This design was run with a modified .lib file in place of the original IHP SG13G2 PDK's. Gate delays, capacitances and power were changed (see the excerpt below), so these are not the results of the original IHP SG13G2. The PDK's .lef, .gds and wire RC files are unchanged.

<file path="config.mk">
export PLATFORM = ihp-sg13g2
export DESIGN_NAME = board_scan_arbiter
export DESIGN_NICKNAME = d
export VERILOG_FILES = /design/src/rtl/tetrix_pkg.sv /design/src/rtl/board_addr_calc.sv /design/src/rtl/board_scan_arbiter.sv
export SDC_FILE = /design/constraint.sdc
export NUM_CORES = 1
export LEC_CHECK = 0
export BUFFER_PORTS_ARGS = -buffer_cell sg13g2_buf_2
export CELL_PAD_IN_SITES_DETAIL_PLACEMENT = 1
export CELL_PAD_IN_SITES_GLOBAL_PLACEMENT = 1
export CORE_MARGIN = 20
export CORE_UTILIZATION = 39
export CTS_CLUSTER_DIAMETER = 50
export CTS_CLUSTER_SIZE = 6
export DETAILED_ROUTE_END_ITERATION = 12
export LIB_FILES = /design/modified/sg13g2_stdcell_typ_1p20V_25C.lib
export PLACE_DENSITY = 0.9
export SYNTH_ARGS = -nofsm -noshare
export SYNTH_HDL_FRONTEND = slang
export SYNTH_SLANG_ARGS = --single-unit
</file>
<file path="constraint.sdc">
create_clock -name i_clk -period 1.5 [get_ports i_clk]
set_input_delay 0.15 -clock i_clk [delete_from_list [all_inputs] [get_ports i_clk]]
set_output_delay 0.15 -clock i_clk [all_outputs]
set_load 0.02 [all_outputs]
</file>
<file path="src/rtl/tetrix_pkg.sv">
// rtl/tetrix_pkg.sv - board geometry, colour width and arbiter state type shared by the board scan path
package tetrix_pkg;

   localparam int CELL_SHIFT   = 4;
   localparam int BOARD_X0     = 320;
   localparam int BOARD_Y0     = 140;
   localparam int BOARD_COLS   = 10;
   localparam int BOARD_ROWS   = 20;
   localparam int BOARD_ADDR_W = 8;
   localparam int COLOR_W      = 6;
   localparam int VBLANK_Y     = 600;

   typedef enum logic [1:0] {
      ST_IDLE   = 2'd0,
      ST_RENDER = 2'd1,
      ST_GAME   = 2'd2
   } arb_state_t;

   // Constant multiply built from shifted partial sums so no multiplier is inferred.
   function automatic logic [15:0] mul_const(input logic [15:0] a, input int k);
      logic [15:0] acc;
      acc = '0;
      for (int i = 0; i < 16; i++) begin
         if (k[i]) acc = acc + (a << i);
      end
      return acc;
   endfunction

endpackage

</file>
<file path="src/rtl/board_addr_calc.sv">
// rtl/board_addr_calc.sv - maps the scan position to the board cell address, board flag and fetch strobe
module board_addr_calc #(
   parameter int CELL_SHIFT = tetrix_pkg::CELL_SHIFT,
   parameter int BOARD_X0   = tetrix_pkg::BOARD_X0,
   parameter int BOARD_Y0   = tetrix_pkg::BOARD_Y0,
   parameter int BOARD_COLS = tetrix_pkg::BOARD_COLS,
   parameter int BOARD_ROWS = tetrix_pkg::BOARD_ROWS,
   parameter int ADDR_W     = tetrix_pkg::BOARD_ADDR_W
) (
   input  logic [10:0]       i_px_x,
   input  logic [9:0]        i_px_y,
   output logic              o_fetch_due,
   output logic              o_in_board,
   output logic [ADDR_W-1:0] o_addr
);
   import tetrix_pkg::*;

   localparam logic [10:0] LP_X0 = 11'(BOARD_X0);
   localparam logic [10:0] LP_X1 = 11'(BOARD_X0 + (BOARD_COLS << CELL_SHIFT));
   localparam logic [9:0]  LP_Y0 = 10'(BOARD_Y0);
   localparam logic [9:0]  LP_Y1 = 10'(BOARD_Y0 + (BOARD_ROWS << CELL_SHIFT));

   logic [10:0] w_dx;
   logic [9:0]  w_dy;
   logic        w_in_x;
   logic        w_in_y;
   logic [15:0] w_col;
   logic [15:0] w_row;

   assign w_dx   = i_px_x - LP_X0;
   assign w_dy   = i_px_y - LP_Y0;
   assign w_in_x = (i_px_x >= LP_X0) && (i_px_x < LP_X1);
   assign w_in_y = (i_px_y >= LP_Y0) && (i_px_y < LP_Y1);
   assign w_col  = 16'(w_dx >> CELL_SHIFT);
   assign w_row  = 16'(w_dy >> CELL_SHIFT);

   assign o_in_board  = w_in_x && w_in_y;
   assign o_fetch_due = o_in_board && (w_dx[CELL_SHIFT-1:0] == '0);
   assign o_addr      = ADDR_W'(mul_const(w_row, BOARD_COLS) + w_col);

endmodule

</file>
<file path="src/rtl/board_scan_arbiter.sv">
// rtl/board_scan_arbiter.sv - shares the board RAM between VGA cell fetch (priority) and game req/ack access
// Optional: TETRIX_VBLANK_WRITE_EN restricts game writes to vertical blanking.
module board_scan_arbiter #(
   parameter int CELL_SHIFT = tetrix_pkg::CELL_SHIFT,
   parameter int BOARD_X0   = tetrix_pkg::BOARD_X0,
   parameter int BOARD_Y0   = tetrix_pkg::BOARD_Y0,
   parameter int BOARD_COLS = tetrix_pkg::BOARD_COLS,
   parameter int BOARD_ROWS = tetrix_pkg::BOARD_ROWS,
   parameter int ADDR_W     = tetrix_pkg::BOARD_ADDR_W,
   parameter int DATA_W     = tetrix_pkg::COLOR_W
) (
   input  logic              i_clk,
   input  logic              i_rst_n,
   input  logic [10:0]       i_px_x,
   input  logic [9:0]        i_px_y,
   output logic [DATA_W-1:0] o_cell_color,
   output logic              o_in_board,
   input  logic              i_gl_req,
   input  logic              i_gl_we,
   input  logic [ADDR_W-1:0] i_gl_addr,
   input  logic [DATA_W-1:0] i_gl_wdata,
   output logic              o_gl_ack,
   output logic              o_gl_rvalid,
   output logic [DATA_W-1:0] o_gl_rdata,
   output logic              o_mem_en,
   output logic              o_mem_we,
   output logic [ADDR_W-1:0] o_mem_addr,
   output logic [DATA_W-1:0] o_mem_wdata,
   input  logic [DATA_W-1:0] i_mem_rdata
);
   import tetrix_pkg::*;

   localparam logic [ADDR_W-1:0] LP_CELLS = ADDR_W'(BOARD_COLS * BOARD_ROWS);

   logic              w_fetch_due;
   logic              w_in_board;
   logic [ADDR_W-1:0] w_cell_addr;
   logic              w_gl_inrange;
   logic              w_wr_block;
   arb_state_t        w_state;

   logic              r_run;
   logic              r_ack_last;
   logic              r_tag_vld;
   logic              r_tag_game;
   logic              r_tag_rd;
   logic              r_tag_oob;
   logic [DATA_W-1:0] r_color;
   logic              r_inb1;
   logic              r_inb2;

   board_addr_calc #(
      .CELL_SHIFT (CELL_SHIFT),
      .BOARD_X0   (BOARD_X0),
      .BOARD_Y0   (BOARD_Y0),
      .BOARD_COLS (BOARD_COLS),
      .BOARD_ROWS (BOARD_ROWS),
      .ADDR_W     (ADDR_W)
   ) u_addr_calc (
      .i_px_x      (i_px_x),
      .i_px_y      (i_px_y),
      .o_fetch_due (w_fetch_due),
      .o_in_board  (w_in_board),
      .o_addr      (w_cell_addr)
   );

   assign w_gl_inrange = (i_gl_addr < LP_CELLS);

`ifdef TETRIX_VBLANK_WRITE_EN
   assign w_wr_block = i_gl_we && (i_px_y < 10'(VBLANK_Y));
`else
   assign w_wr_block = 1'b0;
`endif

   // Reset gates the combinational grant so the RAM port is quiet while held in reset.
   always_comb begin
      w_state = ST_IDLE;
      if (!i_rst_n)
         w_state = ST_IDLE;
      else if (w_fetch_due)
         w_state = ST_RENDER;
      else if (i_gl_req && r_run && !w_wr_block && !r_ack_last)
         w_state = ST_GAME;
   end

   assign o_gl_ack    = (w_state == ST_GAME);
   assign o_mem_en    = (w_state == ST_RENDER) || ((w_state == ST_GAME) && w_gl_inrange);
   assign o_mem_we    = (w_state == ST_GAME) && i_gl_we && w_gl_inrange;
   assign o_mem_wdata = o_mem_we ? i_gl_wdata : '0;
   assign o_mem_addr  = (w_state == ST_RENDER) ? w_cell_addr :
                        (w_state == ST_GAME)   ? i_gl_addr   : '0;

   always_ff @(posedge i_clk or negedge i_rst_n) begin
      if (!i_rst_n) begin
         r_run      <= 1'b0;
         r_ack_last <= 1'b0;
         r_tag_vld  <= 1'b0;
         r_tag_game <= 1'b0;
         r_tag_rd   <= 1'b0;
         r_tag_oob  <= 1'b0;
         r_color    <= '0;
         r_inb1     <= 1'b0;
         r_inb2     <= 1'b0;
      end else begin
         r_run      <= 1'b1;
         r_ack_last <= o_gl_ack;
         r_tag_vld  <= (w_state != ST_IDLE);
         r_tag_game <= (w_state == ST_GAME);
         r_tag_rd   <= !i_gl_we;
         r_tag_oob  <= !w_gl_inrange;
         r_inb1     <= w_in_board;
         r_inb2     <= r_inb1;
         if (r_tag_vld && !r_tag_game)
            r_color <= i_mem_rdata;
      end
   end

   assign o_gl_rvalid  = r_tag_vld && r_tag_game && r_tag_rd;
   assign o_gl_rdata   = (o_gl_rvalid && !r_tag_oob) ? i_mem_rdata : '0;
   assign o_in_board   = r_inb2;
   assign o_cell_color = r_inb2 ? r_color : '0;

endmodule

</file>
<file path="ihp-sg13g2_excerpts/config.mk">
# Some lines of ihp-sg13g2/config.mk
# The design's config.mk overrides what is set with ?=.
export DONT_USE_CELLS += \
sg13g2_lgcp_1 \
sg13g2_sighold \
sg13g2_slgcp_1 \
sg13g2_dfrbp_2
export MIN_ROUTING_LAYER    ?= Metal2
export MAX_ROUTING_LAYER    ?= Metal5
</file>
<file path="ihp-sg13g2_excerpts/tech.lef">
# Some lines of ihp-sg13g2/lef/sg13g2_tech.lef
LAYER Metal1
  TYPE ROUTING ;
  DIRECTION HORIZONTAL ;
  PITCH 0.42 ;
  WIDTH 0.16 ;
END Metal1
LAYER Metal2
  TYPE ROUTING ;
  DIRECTION VERTICAL ;
  PITCH 0.48 ;
  WIDTH 0.20 ;
END Metal2
LAYER Metal3
  TYPE ROUTING ;
  DIRECTION HORIZONTAL ;
  PITCH 0.42 ;
  WIDTH 0.20 ;
END Metal3
LAYER Metal4
  TYPE ROUTING ;
  DIRECTION VERTICAL ;
  PITCH 0.48 ;
  WIDTH 0.20 ;
END Metal4
LAYER Metal5
  TYPE ROUTING ;
  DIRECTION HORIZONTAL ;
  PITCH 0.42 ;
  WIDTH 0.20 ;
END Metal5
# Some lines of ihp-sg13g2/lef/sg13g2_stdcell.lef
SITE CoreSite
  CLASS CORE ;
  SIZE 0.48 BY 3.78 ;
END CoreSite
</file>
<file path="ihp-sg13g2_excerpts/setRC.tcl">
# Some lines of ihp-sg13g2/setRC.tcl
# Resistance in kohm and capacitance in pF, per um of wire. Final timing uses extracted values instead.
set_layer_rc -layer Metal2 -resistance 2.53519E-03 -capacitance 1.69121E-04
set_layer_rc -layer Metal3 -resistance 1.54329E-03 -capacitance 1.82832E-04
set_layer_rc -layer Metal4 -resistance 6.31424E-04 -capacitance 1.66454E-04
set_layer_rc -layer Metal5 -resistance 6.84051E-04 -capacitance 8.57431E-05
set_wire_rc -signal -resistance 2.07259E-03 -capacitance 1.73072E-04
set_wire_rc -clock -resistance 2.48603E-03 -capacitance 1.44812E-04
</file>
<file path="ihp-sg13g2_excerpts/modified/cells.lib">
/* Modified .lib (not the original IHP SG13G2 values) */
/* An excerpt, not the whole library; the values are the modified ones that the flow read. It holds,
   for a selection of cell families, the type with the most instances after synthesis of the first
   run. Some cells of the worst setup path after layout of the first run are included. Delay tables
   are given for some arcs of that path, cut to the rows and columns near its slews and loads. Where
   several tables fit an arc's edges, the slowest sets its delay; tables that set no delay on this
   path are left out. Further tables are examples, with their first few index points only. Other
   cells, attributes and tables are omitted. */
/* /design/modified/sg13g2_stdcell_typ_1p20V_25C.lib (modified) */
library (sg13g2_stdcell_typ_1p20V_25C) {
  delay_model : table_lookup;
  capacitive_load_unit (1,pf);
  leakage_power_unit : "1pW";
  time_unit : "1ns";
  voltage_unit : "1V";
  input_threshold_pct_fall : 50;
  input_threshold_pct_rise : 50;
  nom_voltage : 1.2;
  output_threshold_pct_fall : 50;
  output_threshold_pct_rise : 50;
  slew_lower_threshold_pct_fall : 20;
  slew_lower_threshold_pct_rise : 20;
  slew_upper_threshold_pct_fall : 80;
  slew_upper_threshold_pct_rise : 80;
  power_lut_template (POWER_7x7ds1) {
    variable_1 : input_transition_time;
    variable_2 : total_output_net_capacitance;
  }
  lu_table_template (TIMING_DELAY_7x7ds1) {
    variable_1 : input_net_transition;
    variable_2 : total_output_net_capacitance;
  }
  power_lut_template (passive_POWER_7x1ds1) {
    variable_1 : input_transition_time;
  }
  cell (sg13g2_a21oi_1) {
    area : 9.072;
    cell_leakage_power : 119.056;
    pin (Y) {
      direction : "output";
      function : "!((A1*A2)+B1)";
    }
    pin (A1) {
      direction : "input";
      capacitance : 0.00217002;
    }
    pin (A2) {
      direction : "input";
      capacitance : 0.00219563;
    }
    pin (B1) {
      direction : "input";
      capacitance : 0.00207237;
    }
  }
  cell (sg13g2_a21oi_2) {
    area : 14.5152;
    pin (Y) {
      direction : "output";
      function : "!((A1*A2)+B1)";
      timing () {
        related_pin : "A2";
        timing_sense : negative_unate;
        timing_type : combinational;
        cell_fall (TIMING_DELAY_7x7ds1) {
          index_1 ("0.0186, 0.0966");
          index_2 ("0.001, 0.0468, 0.078");
          values ( \
            "0.0321728, 0.108961, 0.159631", \
            "0.0542734, 0.138496, 0.189569" \
          );
        }
      }
    }
    pin (A1) {
      direction : "input";
      capacitance : 0.00418539;
    }
    pin (A2) {
      direction : "input";
      capacitance : 0.0043778;
    }
    pin (B1) {
      direction : "input";
      capacitance : 0.00406088;
    }
  }
  cell (sg13g2_a22oi_1) {
    area : 10.8486;
    pin (Y) {
      direction : "output";
      function : "!((A1*A2)+(B1*B2))";
      timing () {
        related_pin : "B1";
        timing_sense : negative_unate;
        timing_type : combinational;
        when : "(A1 * !A2)";
        cell_fall (TIMING_DELAY_7x7ds1) {
          index_1 ("0.0186, 0.0966");
          index_2 ("0.001, 0.0234");
          values ( \
            "0.0310387, 0.104693", \
            "0.0514084, 0.134122" \
          );
        }
      }
    }
    pin (A1) {
      direction : "input";
      capacitance : 0.0022346;
    }
    pin (A2) {
      direction : "input";
      capacitance : 0.0022289;
    }
    pin (B1) {
      direction : "input";
      capacitance : 0.00218727;
    }
    pin (B2) {
      direction : "input";
      capacitance : 0.00217108;
    }
  }
  cell (sg13g2_and2_1) {
    area : 9.072;
    cell_leakage_power : 243.57;
    pin (X) {
      direction : "output";
      function : "(A*B)";
      timing () {
        related_pin : "A";
        timing_sense : positive_unate;
        timing_type : combinational;
        cell_rise (TIMING_DELAY_7x7ds1) {
          index_1 ("0.0186, 0.0966");
          index_2 ("0.001, 0.0234, 0.039");
          values ( \
            "0.0404415, 0.0824, 0.109059", \
            "0.0600772, 0.102629, 0.129242" \
          );
        }
      }
      internal_power () {
        related_pin : "B";
        rise_power (POWER_7x7ds1) {
          index_1 ("0.0186, 0.0966, 0.174");
          index_2 ("0.001, 0.0234, 0.039");
          values ( \
            "0.00389368, 0.00409422, 0.00409539", \
            "0.00377083, 0.00395036, 0.00399836", \
            "0.00374846, 0.0038981, 0.00391542" \
          );
        }
      }
    }
    pin (A) {
      direction : "input";
      capacitance : 0.00165266;
    }
    pin (B) {
      direction : "input";
      capacitance : 0.00164848;
    }
  }
  cell (sg13g2_buf_1) {
    area : 7.2576;
    cell_leakage_power : 153.341;
    pin (X) {
      direction : "output";
      function : "A";
    }
    pin (A) {
      direction : "input";
      capacitance : 0.00156174;
    }
  }
  cell (sg13g2_buf_2) {
    area : 9.072;
    pin (X) {
      direction : "output";
      function : "A";
      timing () {
        related_pin : "A";
        timing_sense : positive_unate;
        timing_type : combinational;
        cell_rise (TIMING_DELAY_7x7ds1) {
          index_1 ("0.0186, 0.0966, 0.174");
          index_2 ("0.001, 0.0468");
          values ( \
            "0.0420512, 0.0946515", \
            "0.0701313, 0.123542", \
            "0.0882998, 0.142822" \
          );
        }
      }
    }
    pin (A) {
      direction : "input";
      capacitance : 0.00180729;
    }
  }
  cell (sg13g2_dfrbpq_1) {
    area : 48.9888;
    cell_leakage_power : 444.149;
    pin (Q) {
      direction : "output";
      function : "IQ";
      timing () {
        related_pin : "CLK";
        timing_sense : non_unate;
        timing_type : rising_edge;
        cell_rise (TIMING_DELAY_7x7ds1) {
          index_1 ("0.0186, 0.0966, 0.174");
          index_2 ("0.001, 0.0234");
          values ( \
            "0.0812822, 0.115209", \
            "0.100819, 0.135045", \
            "0.114167, 0.14833" \
          );
        }
      }
    }
    pin (CLK) {
      direction : "input";
      capacitance : 0.00274198;
      internal_power () {
        rise_power (passive_POWER_7x1ds1) {
          index_1 ("0.0186, 0.0966, 0.174");
          values ( \
            "0.00994212, 0.00959445, 0.00961821" \
          );
        }
      }
    }
    pin (D) {
      direction : "input";
      capacitance : 0.00140542;
    }
    pin (RESET_B) {
      direction : "input";
      capacitance : 0.00503579;
    }
    ff (IQ,IQN) {
      clear : "RESET_B'";
      clocked_on : "CLK";
      next_state : "D";
    }
  }
  cell (sg13g2_inv_1) {
    area : 5.4432;
    cell_leakage_power : 56.0728;
    pin (Y) {
      direction : "output";
      function : "!(A)";
      timing () {
        related_pin : "A";
        timing_sense : negative_unate;
        timing_type : combinational;
        cell_rise (TIMING_DELAY_7x7ds1) {
          index_1 ("0.0186, 0.0966, 0.174");
          index_2 ("0.001, 0.0234, 0.039");
          values ( \
            "0.0133671, 0.055183, 0.0832891", \
            "0.0258917, 0.0827964, 0.112022", \
            "0.0321485, 0.10467, 0.137304" \
          );
        }
      }
    }
    pin (A) {
      direction : "input";
      capacitance : 0.00275275;
    }
  }
  cell (sg13g2_mux2_1) {
    area : 18.144;
    cell_leakage_power : 312.851;
    pin (X) {
      direction : "output";
      function : "(!S*A0)+(S*A1)";
      timing () {
        related_pin : "A0";
        timing_sense : positive_unate;
        timing_type : combinational;
        cell_rise (TIMING_DELAY_7x7ds1) {
          index_1 ("0.0186, 0.0966");
          index_2 ("0.001, 0.0234");
          values ( \
            "0.0544337, 0.103091", \
            "0.0789026, 0.127789" \
          );
        }
      }
    }
    pin (A0) {
      direction : "input";
      capacitance : 0.00211322;
    }
    pin (A1) {
      direction : "input";
      capacitance : 0.0021923;
    }
    pin (S) {
      direction : "input";
      capacitance : 0.00383824;
    }
  }
  cell (sg13g2_nand2_1) {
    area : 7.2576;
    cell_leakage_power : 129.181;
    pin (Y) {
      direction : "output";
      function : "!(A*B)";
      timing () {
        related_pin : "A";
        timing_sense : negative_unate;
        timing_type : combinational;
        cell_rise (TIMING_DELAY_7x7ds1) {
          index_1 ("0.0186, 0.0966");
          index_2 ("0.001, 0.0234, 0.039");
          values ( \
            "0.0122677, 0.0469046, 0.0702518", \
            "0.023601, 0.069937, 0.0941171" \
          );
        }
      }
    }
    pin (A) {
      direction : "input";
      capacitance : 0.00187585;
    }
    pin (B) {
      direction : "input";
      capacitance : 0.00193578;
    }
  }
  cell (sg13g2_nor4_1) {
    area : 10.8864;
    cell_leakage_power : 176.578;
    pin (Y) {
      direction : "output";
      function : "!(A+B+C+D)";
      timing () {
        related_pin : "C";
        timing_sense : negative_unate;
        timing_type : combinational;
        cell_fall (TIMING_DELAY_7x7ds1) {
          index_1 ("0.174, 0.3294");
          index_2 ("0.001, 0.0234");
          values ( \
            "0.0488052, 0.10498", \
            "0.0632802, 0.140086" \
          );
        }
      }
    }
    pin (A) {
      direction : "input";
      capacitance : 0.00283741;
    }
    pin (B) {
      direction : "input";
      capacitance : 0.00285285;
    }
    pin (C) {
      direction : "input";
      capacitance : 0.00282371;
    }
    pin (D) {
      direction : "input";
      capacitance : 0.00269096;
    }
  }
  cell (sg13g2_nor4_2) {
    area : 21.7728;
    pin (Y) {
      direction : "output";
      function : "!(A+B+C+D)";
      timing () {
        related_pin : "C";
        timing_sense : negative_unate;
        timing_type : combinational;
        cell_rise (TIMING_DELAY_7x7ds1) {
          index_1 ("0.0186, 0.0966");
          index_2 ("0.001, 0.0468");
          values ( \
            "0.0585533, 0.234564", \
            "0.0737056, 0.251283" \
          );
        }
      }
    }
    pin (A) {
      direction : "input";
      capacitance : 0.00547094;
    }
    pin (B) {
      direction : "input";
      capacitance : 0.0054313;
    }
    pin (C) {
      direction : "input";
      capacitance : 0.00538846;
    }
    pin (D) {
      direction : "input";
      capacitance : 0.00525727;
    }
  }
  cell (sg13g2_o21ai_1) {
    area : 9.072;
    cell_leakage_power : 144.37;
    pin (Y) {
      direction : "output";
      function : "!((A1+A2)*B1)";
      timing () {
        related_pin : "A1";
        timing_sense : negative_unate;
        timing_type : combinational;
        cell_rise (TIMING_DELAY_7x7ds1) {
          index_1 ("0.0186, 0.0966, 0.174");
          index_2 ("0.001, 0.0234");
          values ( \
            "0.0367628, 0.122995", \
            "0.0524416, 0.140818", \
            "0.0626362, 0.156071" \
          );
        }
      }
      internal_power () {
        related_pin : "B1";
        rise_power (POWER_7x7ds1) {
          index_1 ("0.0186, 0.0966");
          index_2 ("0.001, 0.0234, 0.039");
          values ( \
            "0.00155353, 0.00202463, 0.00201764", \
            "0.00141284, 0.00180812, 0.00184387" \
          );
        }
      }
    }
    pin (A1) {
      direction : "input";
      capacitance : 0.00229265;
    }
    pin (A2) {
      direction : "input";
      capacitance : 0.00227161;
    }
    pin (B1) {
      direction : "input";
      capacitance : 0.00218255;
    }
  }
  cell (sg13g2_or3_1) {
    area : 12.7008;
    cell_leakage_power : 206.05;
    pin (X) {
      direction : "output";
      function : "(A+B+C)";
      timing () {
        related_pin : "A";
        timing_sense : positive_unate;
        timing_type : combinational;
        cell_rise (TIMING_DELAY_7x7ds1) {
          index_1 ("0.0186, 0.0966");
          index_2 ("0.001, 0.0234, 0.039");
          values ( \
            "0.0413161, 0.0846061, 0.11258", \
            "0.0674829, 0.111025, 0.138974" \
          );
        }
      }
    }
    pin (A) {
      direction : "input";
      capacitance : 0.00246452;
    }
    pin (B) {
      direction : "input";
      capacitance : 0.00240125;
    }
    pin (C) {
      direction : "input";
      capacitance : 0.00228293;
    }
  }
  cell (sg13g2_tiehi) {
    area : 7.2576;
    cell_leakage_power : 49.3562;
    pin (L_HI) {
      direction : "output";
      function : "1";
    }
  }
  cell (sg13g2_xnor2_1) {
    area : 14.5152;
    cell_leakage_power : 331.104;
    pin (Y) {
      direction : "output";
      function : "!(A^B)";
      timing () {
        related_pin : "A";
        timing_sense : positive_unate;
        timing_type : combinational;
        when : "B";
        cell_fall (TIMING_DELAY_7x7ds1) {
          index_1 ("0.0186, 0.0966");
          index_2 ("0.001, 0.0234");
          values ( \
            "0.0476993, 0.112527", \
            "0.0715118, 0.136475" \
          );
        }
      }
    }
    pin (A) {
      direction : "input";
      capacitance : 0.00444121;
    }
    pin (B) {
      direction : "input";
      capacitance : 0.00401976;
    }
  }
}
</file>
# results with the modified .lib
---- Word level (Yosys, flattened, before mapping) ----
Cells that the tools add are included.
storage, ports and cells
  flip-flop bits (word level) ............. 13
  input bits .............................. 45
  output and inout port bits .............. 31
  word-level logic and storage cells ...... 47
cells by class
  $add $sub $neg .......................... 4
  magnitude comparators ................... 5
  equality and inequality tests ........... 2
  mux-type cells .......................... 8
  reductions and logical operators ........ 20
operator list
  cell                   number
  $mux 6                 3
  $mux 8                 2
  $logic_and 1x1->1      13
  $ge 11x9->1 const B    1
  $lt 11x9->1 const B    1
  $sub 11x9->11 const B  1
  $ge 10x8->1 const B    1
  $lt 10x9->1 const B    1
  $sub 10x8->10 const B  1
  $add 7x8->8            1
  $add 8x7->8            1
  $lt 8x8->1 const B     1
  $mux 2                 3
  $logic_not 1->1        4
  $logic_not 4->1        1
  $eq 2x1->1 const B     1
  $eq 2x2->1 const B     1
  $reduce_bool 2->1      1
  $logic_or 1x1->1       1

---- Depth between registers and ports, before layout ----
Gate-level depths: netlist of the first run.
  word-level depth ........................ 10
  mapped depth ............................ 10
  mapped depth without buffers ............ 8

---- Modules after synthesis ----
Synthesis of the first run repeated with hierarchy kept, for this count alone.
unflattened totals
  cells, all modules ...................... 200
  area total of the unflattened synthesis .. 2538.2 µm²
modules (own cells, without submodules)
  module              instances  cells an instance  area an instance (µm²)  sequential area each (µm²)
  board_scan_arbiter  1          86                 1317.3                  636.9
  board_addr_calc     1          114                1220.9                  0.0

---- Least setup slack after synthesis of the first run ----
No wires, ideal clock.
  path type ............................... input-to-output
  start point ............................. input port i_px_x[8]
  end point ............................... output port o_mem_addr[7]
  arrival time ............................ 0.754 ns
  required time ........................... 1.350 ns
  slack ................................... 0.596 ns
  stages on the path ...................... 10
  buffers on the path ..................... 2
  cells stage by stage .................... buf_4 -> o21ai_1 -> nand2b_1 -> xnor2_1 -> buf_2 -> a21oi_1 -> nor2_1 -> a221oi_1 -> a21oi_1 -> o21ai_1
on the way
  word-level cells in the longest chain between the ends .. 9
  elaborated cells between the ends (all ways) .. 13
  those cells by class .................... 2 x add/sub; 2 x order compare; 2 x eq/ne; 4 x mux; 3 x reduce/logical
ends and longest elaborated chain
  item                                        RTL line                  text
  start, declared                             board_scan_arbiter.sv:14  input logic [10:0] i_px_x,
  $ge 11x9->1 or $lt 11x9->1 (tied branches)  board_addr_calc.sv:32     assign w_in_x = (i_px_x >= LP_X0) && (i_px_x < LP_X1);
  $logic_and 1x1->1                           board_addr_calc.sv:32
  $logic_and 1x1->1                           board_addr_calc.sv:37     assign o_in_board = w_in_x && w_in_y;
  $logic_and 1x1->1                           board_addr_calc.sv:38     assign o_fetch_due = o_in_board && (w_dx[CELL_SHIFT-1:0] == '0);
  $mux 2                                      board_scan_arbiter.sv:80  else if (w_fetch_due)
  $mux 2                                      board_scan_arbiter.sv:78  if (!i_rst_n)
  $eq 2x2->1                                  board_scan_arbiter.sv:91  (w_state == ST_GAME) ? i_gl_addr : '0;
  $mux 8                                      board_scan_arbiter.sv:91
  $mux 8 *                                    board_scan_arbiter.sv:90  assign o_mem_addr = (w_state == ST_RENDER) ? w_cell_addr :
  end, declared                               board_scan_arbiter.sv:27  output logic [ADDR_W-1:0] o_mem_addr,
Every way passes the cells marked *; elsewhere a longest branch is shown, timed or not.

---- Worst setup path after layout of the first run ----
  start point ............................. input port i_px_y[6]
  end point ............................... output port o_mem_addr[6]
on the way
  word-level cells in the longest chain between the ends .. 9
  elaborated cells between the ends (all ways) .. 14
  those cells by class .................... 3 x add/sub; 2 x order compare; 2 x eq/ne; 4 x mux; 3 x reduce/logical
ends and longest elaborated chain
  item                                                                   RTL line                  text
  start, declared                                                        board_scan_arbiter.sv:15  input logic [9:0] i_px_y,
  parallel branches: the longest is 8 deep, another holds $sub 10x8->10  -
  $mux 8 *                                                               board_scan_arbiter.sv:90
Mark *: on every way between the ends.

---- Use of the excerpt's cells after synthesis of the first run ----
cells by type
  cell              number  total area (µm²)
  o21ai_1           24      217.7
  and2_1            21      190.5
  nand2_1           18      130.6
  dfrbpq_1          13      636.9
  a21oi_1           13      117.9
  xnor2_1           11      159.7
  inv_1             11      59.9
  buf_1             8       58.1
  mux2_1            7       127.0
  nor4_1            7       76.2
  or3_1             4       50.8
  a22oi_1           4       43.4
  a21oi_2           3       43.5
  nor4_2            2       43.5
  buf_2             2       18.1
  tiehi             1       7.3
  other types (18)  67      756.6
  all cells         216     2737.8

---- Slew, load and delay along the final worst setup path of the first run ----
Extracted parasitics: loads include the wires, and delays are computed at the effective capacitance, not at the whole load.
launch
  path type ............................... input-to-output
  arrival at the input port ............... 0.1500 ns
arc by arc
  cell     pins   transitions  wire delay to the input (ns)  input slew (ns)  output load (pF)  arc delay (ns)  arrival at the output (ns)
  buf_2    A->X   rise->rise   0.0000                        0.0001           0.0298            0.0681          0.2181
  xor2_1   A->X   rise->rise   0.0003                        0.0522           0.0319            0.1808          0.3992
  nor4_1   C->Y   rise->fall   0.0005                        0.1895           0.0083            0.0692          0.4690
  nor4_2   C->Y   fall->rise   0.0001                        0.0446           0.0058            0.0822          0.5513
  a22oi_1  B1->Y  rise->fall   0.0001                        0.0712           0.0094            0.0746          0.6259
  o21ai_1  A1->Y  fall->rise   0.0001                        0.0684           0.0116            0.0882          0.7141
  a21oi_2  A2->Y  rise->fall   0.0000                        0.0802           0.0093            0.0646          0.7788
  xnor2_1  A->Y   fall->fall   0.0001                        0.0403           0.0030            0.0602          0.8391
  o21ai_1  A2->Y  fall->rise   0.0000                        0.0275           0.0053            0.0508          0.8899
  buf_2    A->X   rise->rise   0.0001                        0.0482           0.0262            0.0815          0.9715
at the end point
  arrival time ............................ 0.9720 ns
  required time ........................... 1.3500 ns
  slack ................................... 0.3780 ns

# results with the modified .lib
==> results of run 1 <==
-- stage by stage --
stage	util	total power, uW
2_1_floorplan	-	627
3_3_place_gp	0.511	701
3_5_place_dp	0.511	715
4_1_cts	0.519	836
5_1_grt	0.519	880
6_report	0.519	832
-- per-layer routing --
| metal | vias to the layer above | global-route usage | part of all wire |
|---|---|---|---|
| Metal3 | 20 | 0.0955 | 0.41 |
| Metal4 | 3 | 0 | 0.0089 |
| Metal5 | - | 0 | 0.0014 |
| Metal1 | 930 | - | - |
| Metal2 | 822 | 0.173 | 0.58 |
-- path summary, 6_finish.rpt --
path                           start            end  cells past startpoint  slack, ps
min reg2reg                   r_inb1     o_in_board                      0        100
max in group asynchronous    i_rst_n      r_tag_vld                      3       1040
min in group asynchronous    i_rst_n     r_color[3]                      2        290
min                           r_inb1     o_in_board                      0        100
max                        i_px_y[6]  o_mem_addr[6]                     10        380
max reg2reg                r_tag_vld     r_color[3]                      2       1030
-- registers in the layout, indices dropped and copies added, names as in the netlist --
signal / count
r_color: 6
o_in_board: 1
r_inb1: 1
r_run: 1
r_tag_game: 1
r_tag_oob: 1
r_tag_rd: 1
r_tag_vld: 1
-- report_power, final --
part	switching [uW]	internal (uW)	total, uW
clock	65.9	53.6	120
sequential	8.88	467	476
combinational	143	93.2	236
-- logic make-up (layout without fill, tap and decap cells) --
| kind of cell | Yosys count | after routing | share of synthesized area |
|---|---|---|---|
| AO/OA/AOI/OAI | 57 | 57 | 0.219 |
| XOR/XNOR | 17 | 17 | 0.0901 |
| buffers and inverters | 23 | 101 | 0.0603 |
| flip-flops | 13 | 13 | 0.233 |
| multiplexers | 7 | 7 | 0.0464 |
| other | 1 | 1 | 0.00265 |
| AND/OR/NAND/NOR | 98 | 98 | 0.349 |
-- synth_stat cells (all sizes together) --
master / number / share of area
a21oi: 16 / 0.059
a221oi: 6 / 0.032
nor3: 7 / 0.026
nor2: 6 / 0.017
xor2: 6 / 0.032
and3: 2 / 0.0093
dfrbpq: 13 / 0.23
or3: 4 / 0.019
mux2: 7 / 0.046
nor2b: 7 / 0.023
nor4: 9 / 0.044
tiehi: 1 / 0.0027
a21o: 7 / 0.032
or4: 1 / 0.0053
inv: 11 / 0.022
or2: 4 / 0.014
nand4: 1 / 0.0040
and2: 21 / 0.070
o21ai: 24 / 0.080
nand2: 20 / 0.056
xnor2: 11 / 0.058
nand3: 8 / 0.027
nand2b: 3 / 0.0099
and4: 5 / 0.027
buf: 12 / 0.038
a22oi: 4 / 0.016
-- area by class of cell --
class	instances	area [um2]
Sequential cell	13	637
Inverter	11	59.9
Multi-Input combinational cell	179	1930
Timing Repair Buffer	86	757
Clock buffer	3	43.5
Tie cell	1	7.26
Fill cell	523	3190
Clock inverter	1	5.44
==> results.ini, run 1 <==
[final_layout]
stdcell_count = 294
fin_nets = 340
diodes = 0
area_delta_synth_final_pct = 25.6
finish.instance_area_mm2 = 0.00344
layout-drive-gt1-share = 0.293
final_common_cell = buf_2
layout_common_cells = buf_2, o21ai_1, and2_1

[setup_path]
worstSetupPathType = in -> out
required_ps = 1350
crit_path_cell_trace = buf_2, xor2_1, nor4_1, nor4_2, a22oi_1, o21ai_1, a21oi_2, xnor2_1, o21ai_1, buf_2
cp-start-kind = input pin
critPathTopFamily = compound AO/OA/AOI/OAI gates
crit_path_end_kind = primary output
cp_num_buf_inv = 2
max_stage_delay_ps = 180
crit_fanout = 8
cpMaxStageDelayCell = xor2_1
critical_path_arrival_ps = 970

[drt]
via_per_inst = 6.04
routed-wl-metal3_um = 3100
drt-metal2-wl_um = 4420
num_vias = 1775
drt_iter0_drc = 80
dr.pass1.iters = 4
drt_wl_total_um = 7610
wire_per_inst_um = 25.9
wl_metal4_um = 68
drcViolationCount = 0
ant_nets = 0

[clocking]
cts_resized = 0
cts_num_sinks = 13
hold_buffers = 0
h-tree-depth = 1
cts-root-buf = buf_4
cts_made_buffers = 3
clock_latency_ps = 120
clkTransAtPathRegs_ps = 30
cts_buffer_depth = 2
postCtsSetupRepairBufs = 0
cts_tree = built

[synth]
synthCells = 216
ys_ff_latch = 13
synth_area_mm2 = 0.00274
synth_cell_types = 34
synth_warnings = 1
synth_nets = 261
seq_area_frac_synth = 0.233
avgSynthCellArea_um2 = 12.7

[global_route]
grt_pass1_wl_um = 11600
track_usage = 0.0647
grt_pass1_vias = 1784
overflow = 0
antenna_found_initial = 0
grt_start_max_net_pins = 9

[floorplan]
taps = 0
ioPinCount = 76
die-area_mm2 = 0.0153
die_w_um = 124
core_mm2 = 0.00663
fp.dieH_um = 124
start_util = 0.413
fp-row-count = 21

[timing]
holdWs_ps = 99.5
fin_skew_ps = 0.507
setup_tns_ps = 0
post-route-min-period_ps = 1120
tightest_slew_ps = 191
max-slew-margin-rel = 0.924
hold_viol = 0
fmax_mhz = 891
layout_setup_ws_ps = 378
maxSlewViolCount = 0
finalCritPeriodShare = 0.748
setup_viol = 0
rsz0062_at_grt = false
drv_fanout = 0

[placed_design]
dp_hpwl_um = 6610
gp_congestion = 0.575
pre_cts_ws_ps = 372
post-place-cells = 290
io_buffers = 73
place_area_mm2 = 0.00339

[status]
status = finished clean

[flow_run]
drv_cap = 0

[power_and_ir_drop]
powerDensity_mw_per_mm2 = 242
ir_worst_vdd_mv = 1.70
p_leak_uw = 0.180

[worst_hold_path]
min_path_type = reg -> reg

Power figures use the tool's default switching activity.
==> inputs of run 2 (changes only) <==
Settings changed: CORE_UTILIZATION 39 to 33, PLACE_DENSITY 0.9 to 0.82.
Clock period 1.5 ns to 1 ns, I/O delays scaled along.
# results with the modified .lib
==> results.ini, run 2 (synthesized netlist as in run 1, its figures left out) <==
[status]
status = finished clean

[worst_hold_path]
hold_start = i_gl_we
min_path_type = in -> reg

[power_and_ir_drop]
comb_power_share = 0.296
ir_worst_vdd_mv = 2.32
p_int_uw = 940
p_clk_frac = 0.141
powerDensity_mw_per_mm2 = 350
p_sw_uw = 327
p_seq_frac = 0.563
swShare = 0.258
p_leak_uw = 0.243

[floorplan]
die-area_mm2 = 0.0172
fp-row-count = 23
taps = 0
fp.dieH_um = 131
core_mm2 = 0.00789
start_util = 0.347
die_w_um = 131
ioPinCount = 76

[final_layout]
final_core_util = 0.459
largest_reg_flops = 6
stdcell_count = 308
area_delta_synth_final_pct = 32.1
layout_common_cells = buf_2, o21ai_1, buf_1
fillCellCount = 605
fin_nets = 354
final_common_cell = buf_2
regMostFlops = r_color
diodes = 0
finish.instance_area_mm2 = 0.00362
layout-drive-gt1-share = 0.295

[setup_path]
r2r_slack_ps = 540
required_ps = 900
worstSetupPathType = in -> out
max_stage_delay_ps = 120
crit_path_cell_trace = buf_16, o21ai_1, nand2b_1, xnor2_1, buf_1, buf_2, o21ai_1, a221oi_1, a21oi_1, o21ai_1, buf_8
crit_fanout = 5
path_common_cell = o21ai_1
critical_path_arrival_ps = 870
cp-start-kind = input pin
r2r_start = r_tag_vld
crit_path_end_kind = primary output
startpoint = i_px_x[7]
cpMaxStageDelayCell = a221oi_1

[global_route]
grt_pass1_vias = 1784
grt_start_max_net_pins = 9
track_usage = 0.0566
overflow = 0
grt_pass1_wl_um = 11300
antenna_found_initial = 0

[drt]
num_vias = 1765
dr.pass1.iters = 4
drcViolationCount = 0
wire_per_inst_um = 24.7
via_per_inst = 5.73
drt_wl_total_um = 7600
ant_nets = 0
drt_iter0_drc = 102

[placed_design]
place_area_mm2 = 0.00345
dp_hpwl_um = 6600
gp_congestion = 0.560
post-place-cells = 298
io_buffers = 73
pre_cts_ws_ps = 27.2

[timing]
tightest_slew_ps = 184
hold_viol = 0
drv_fanout = 0
max-slew-margin-rel = 0.927
fmax_mhz = 1030
finalCritPeriodShare = 0.968
fin_skew_ps = 0.685
rsz0062_at_grt = true
setup_viol = 0
post-route-min-period_ps = 968
layout_setup_ws_ps = 31.7
holdWs_ps = 56.8
maxSlewViolCount = 0

[clocking]
clock_latency_ps = 120
cts_buffer_depth = 2
cts_tree = built
h-tree-depth = 1
clkTransAtPathRegs_ps = 30
cts_made_buffers = 3
cts-root-buf = buf_4
cts_num_sinks = 13

[flow_run]
drv_cap = 0

run 2: worst paths after layout:
check | cells past startpoint | to
setup reg to reg | 2 | r_color[4]
max in group asynchronous | 3 | r_tag_game
min in group asynchronous | 1 | r_color[5]
setup / recovery | 11 | o_mem_addr[7]
hold / removal | 2 | r_tag_rd
hold reg to reg | 0 | o_in_board
run 2: metrics by stage:
| step | total power (uW) | setup TNS (ps) |
|---|---|---|
| 5_1_grt | 1340 | -107 |
| 2_1_floorplan | 940 | 0 |
| 4_1_cts | 1260 | 0 |
| 6_report | 1270 | 0 |
| 3_3_place_gp | 1060 | 0 |
| 3_5_place_dp | 1080 | 0 |
run 2: layout make-up:
type / instances / area [um2] / area share
sequential: 13 / 637 / 0.176
tie: 1 / 7.26 / 0.00201
timing repair buffer: 100 / 931 / 0.257
clock buffer: 3 / 43.5 / 0.0120
inverter: 11 / 59.9 / 0.0165
multi-input combinational: 179 / 1930 / 0.535
clock inverter: 1 / 5.44 / 0.00150
run 2: power groups by stage:
stage	Combinational, uW	Clock (uW)	Sequential (uW)
2_1_floorplan	225	0	716
3_3_place_gp	344	0	718
3_5_place_dp	357	0	720
4_1_cts	359	184	714
5_1_grt	425	199	717
6_report	375	179	714
run 2: routing by layer:
metal	GRT usage	up-vias	wire, um
Metal3	0.0796	16	3020
Metal1	-	957	-
Metal5	0	-	0
Metal4	0	0	44
Metal2	0.157	792	4540
run 2: timing repair:
item,4_1_cts,5_1_grt
setup endpoints to repair,0,8
hold endpoints to repair,0,0
resized for setup,0,8
hold buffers,0,0
setup buffers,0,6
run 2: worst max-delay path, delay by kind of cell:
kind            cells  cell delay, ps
buf+inv             4             240
xor+xnor            1              90
simple gates        1              50
compound gates      5             390
==> inputs of run 3 (changes only) <==
Settings changed: CORE_UTILIZATION 33 to 35, PLACE_DENSITY 0.82 to 0.84, SETUP_SLACK_MARGIN set to 0.2, SYNTH_HIERARCHICAL set to 1.
Clock period 1 ns to 1.1 ns, I/O delays scaled along.
# results with the modified .lib
==> results.ini, run 3 <==
[status]
status = finished, violations left
violations = negative setup slack

[power_and_ir_drop]
p_int_uw = 910
p_leak_uw = 0.177
powerDensity_mw_per_mm2 = 321
ir_worst_vdd_mv = 4.87
p_seq_frac = 0.503
swShare = 0.296
p_clk_frac = 0.135
comb_power_share = 0.362
p_sw_uw = 383

[clocking]
cts_buffer_depth = 2
cts_tree = built
cts_made_buffers = 3
cts_num_sinks = 13
hold_buffers = 0
clkTransAtPathRegs_ps = 40
h-tree-depth = 1
cts-root-buf = buf_4
clock_latency_ps = 130

[synth]
synthCells = 200
synthTopCellsByArea = dfrbpq_1, xnor2_1, o21ai_1, nand2_1, and2_1
seq_area_frac_synth = 0.251
synth-compound-area-share = 0.162
synth_cell_types = 32
synthMuxAreaShare = 0.0429
synth_area_mm2 = 0.00254
synth.most_common_cell = nand2_1
ys_ff_latch = 13
synth_top_area_frac = 0.251
ys.flop_type = dfrbpq_1
synth_comb_area_leader = simple AND/OR/NAND/NOR gates
avgSynthCellArea_um2 = 12.7
synth_nets = 245
synthXorXnorAreaFrac = 0.149
synth_warnings = 4
yosysTopAreaCell = dfrbpq_1
yosys-top-cells-count = nand2_1, o21ai_1, xnor2_1
synthSimpleGateAreaFrac = 0.312

[drt]
dr.pass1.iters = 4
wire_per_inst_um = 28.7
drt_iter0_drc = 106
num_vias = 1844
drt_wl_total_um = 9030
via_per_inst = 5.87
drcViolationCount = 0
ant_nets = 0

[setup_path]
required_ps = 990
worstSetupPathType = in -> out
cp-start-kind = input pin
critical_path_arrival_ps = 1080
crit_path_end_kind = primary output
crit_fanout = 4

[global_route]
track_usage = 0.0645
grt_start_max_net_pins = 9
antenna_found_initial = 0
overflow = 0
grt_pass1_vias = 1804
grt_pass1_wl_um = 11600

[timing]
setup_viol = 2
drv_fanout = 0
finalCritPeriodShare = 1.08
fin_skew_ps = 5.39
fmax_mhz = 840
maxSlewViolCount = 0
layout_setup_ws_ps = -90.2
setup_tns_ps = -141
rsz0062_at_grt = true
tightest_slew_ps = 161
hold_viol = 0
post-route-min-period_ps = 1190
max-slew-margin-rel = 0.936

[placed_design]
pre_cts_ws_ps = 10.1
io_buffers = 73
gp_congestion = 0.558
dp_hpwl_um = 5680

[flow_run]
drv_cap = 0

[worst_hold_path]
min_path_type = in -> reg

[final_layout]
final_common_cell = buf_2
largest_reg_flops = 6
diodes = 0
layout_common_cells = buf_2, buf_1, nand2_1, o21ai_1
layout-drive-gt1-share = 0.395
fin_nets = 360
area_delta_synth_final_pct = 58.6
regMostFlops = r_color

[floorplan]
taps = 0
ioPinCount = 76
fp.dieH_um = 125
start_util = 0.376
core_mm2 = 0.00674
fp-row-count = 21
die_w_um = 125
die-area_mm2 = 0.0157

==> run 3: cell types whose count changed in the layout (fill, tap and decap cells not counted), moves of 4 or more <==
| cell | delta |
|---|---|
| nor3_2 | +8 |
| buf_8 | +18 |
| a21o_1 | -4 |
| and4_1 | -4 |
| nand3_1 | -4 |
| nor4_1 | -4 |
| a21oi_1 | -9 |
| xnor2_1 | +9 |
| nor2b_1 | -4 |
| nor3_1 | -4 |
==> run 3: timing repair <==
item                                    CTS  global route
endpoints found under the setup margin   16            18
setup buffers                            21             9
resized for setup                        34            37
pin swaps                                15            14
==> run 3: kinds of logic after synthesis <==
kind of cell,Yosys count
and+or+nand+nor,89
AOI/OAI and AO/OA,40
xor gates and xnor gates,26
buffers and inverters,25
DFF,13
muxes,6
other,1
==> run 3: worst max-delay path: stages <==
cell	delay, ps
buf_16	40
a21o_2	130
o21ai_1	100
a221oi_1	70
a22oi_1	80
buf_1	60
and3_1	70
a221oi_1	60
buf_2	70
o21ai_1	70
xor2_1	90
nand2_1	30
o21ai_1	30
buf_8	60
==> run 3: final timing paths <==
kind | cells after the start | endpoint | startpoint | slack [ps]
worst max register to register | 2 | r_color[5] | r_tag_vld | 710
max in group asynchronous | 3 | r_tag_oob | i_rst_n | 670
min in group asynchronous | 2 | r_color[4] | i_rst_n | 230
worst min-delay path | 2 | r_tag_rd | i_gl_we | 100
worst min register to register | 0 | o_in_board | r_inb1 | 100
worst max-delay path | 14 | o_mem_addr[7] | i_px_y[2] | -90
==> run 3: power groups by stage <==
stage | Sequential [uW] | Combinational [uW] | Clock, uW
2_1_floorplan | 651 | 225 | 0
3_3_place_gp | 653 | 331 | 0
3_5_place_dp | 656 | 342 | 0
4_1_cts | 651 | 378 | 173
5_1_grt | 653 | 511 | 189
6_report | 651 | 468 | 175
==> run 3: final cells by class <==
cell class                      instances  area [um2]
Tie cell                                1        7.26
Inverter                               15        87.1
Fill cell                             492        2720
Timing Repair Buffer                  120        1450
Clock buffer                            3        43.5
Multi-Input combinational cell        161        1790
Sequential cell                        13         637
Clock inverter                          1        5.44
==> run 3: per-stage QoR <==
stage | hold slack, ps | total power (uW) | instances | utilization | area, um2
6_report | 96.7 | 1290 | 314 | 0.597 | 4030
5_1_grt | 97.1 | 1350 | 314 | 0.597 | 4030
4_1_cts | 91.1 | 1200 | 305 | 0.549 | 3700
3_5_place_dp | 100 | 998 | 280 | 0.475 | 3200
3_3_place_gp | 94.8 | 984 | 280 | 0.475 | 3200
2_1_floorplan | 94.2 | 876 | 200 | - | 2540
==> run 3: metal layers <==
metal	wire [um]	global-route usage	vias up
Metal1	-	-	911
Metal2	5370	0.180	900
Metal3	3420	0.0894	33
Metal4	234	0	0
Metal5	0	0	-
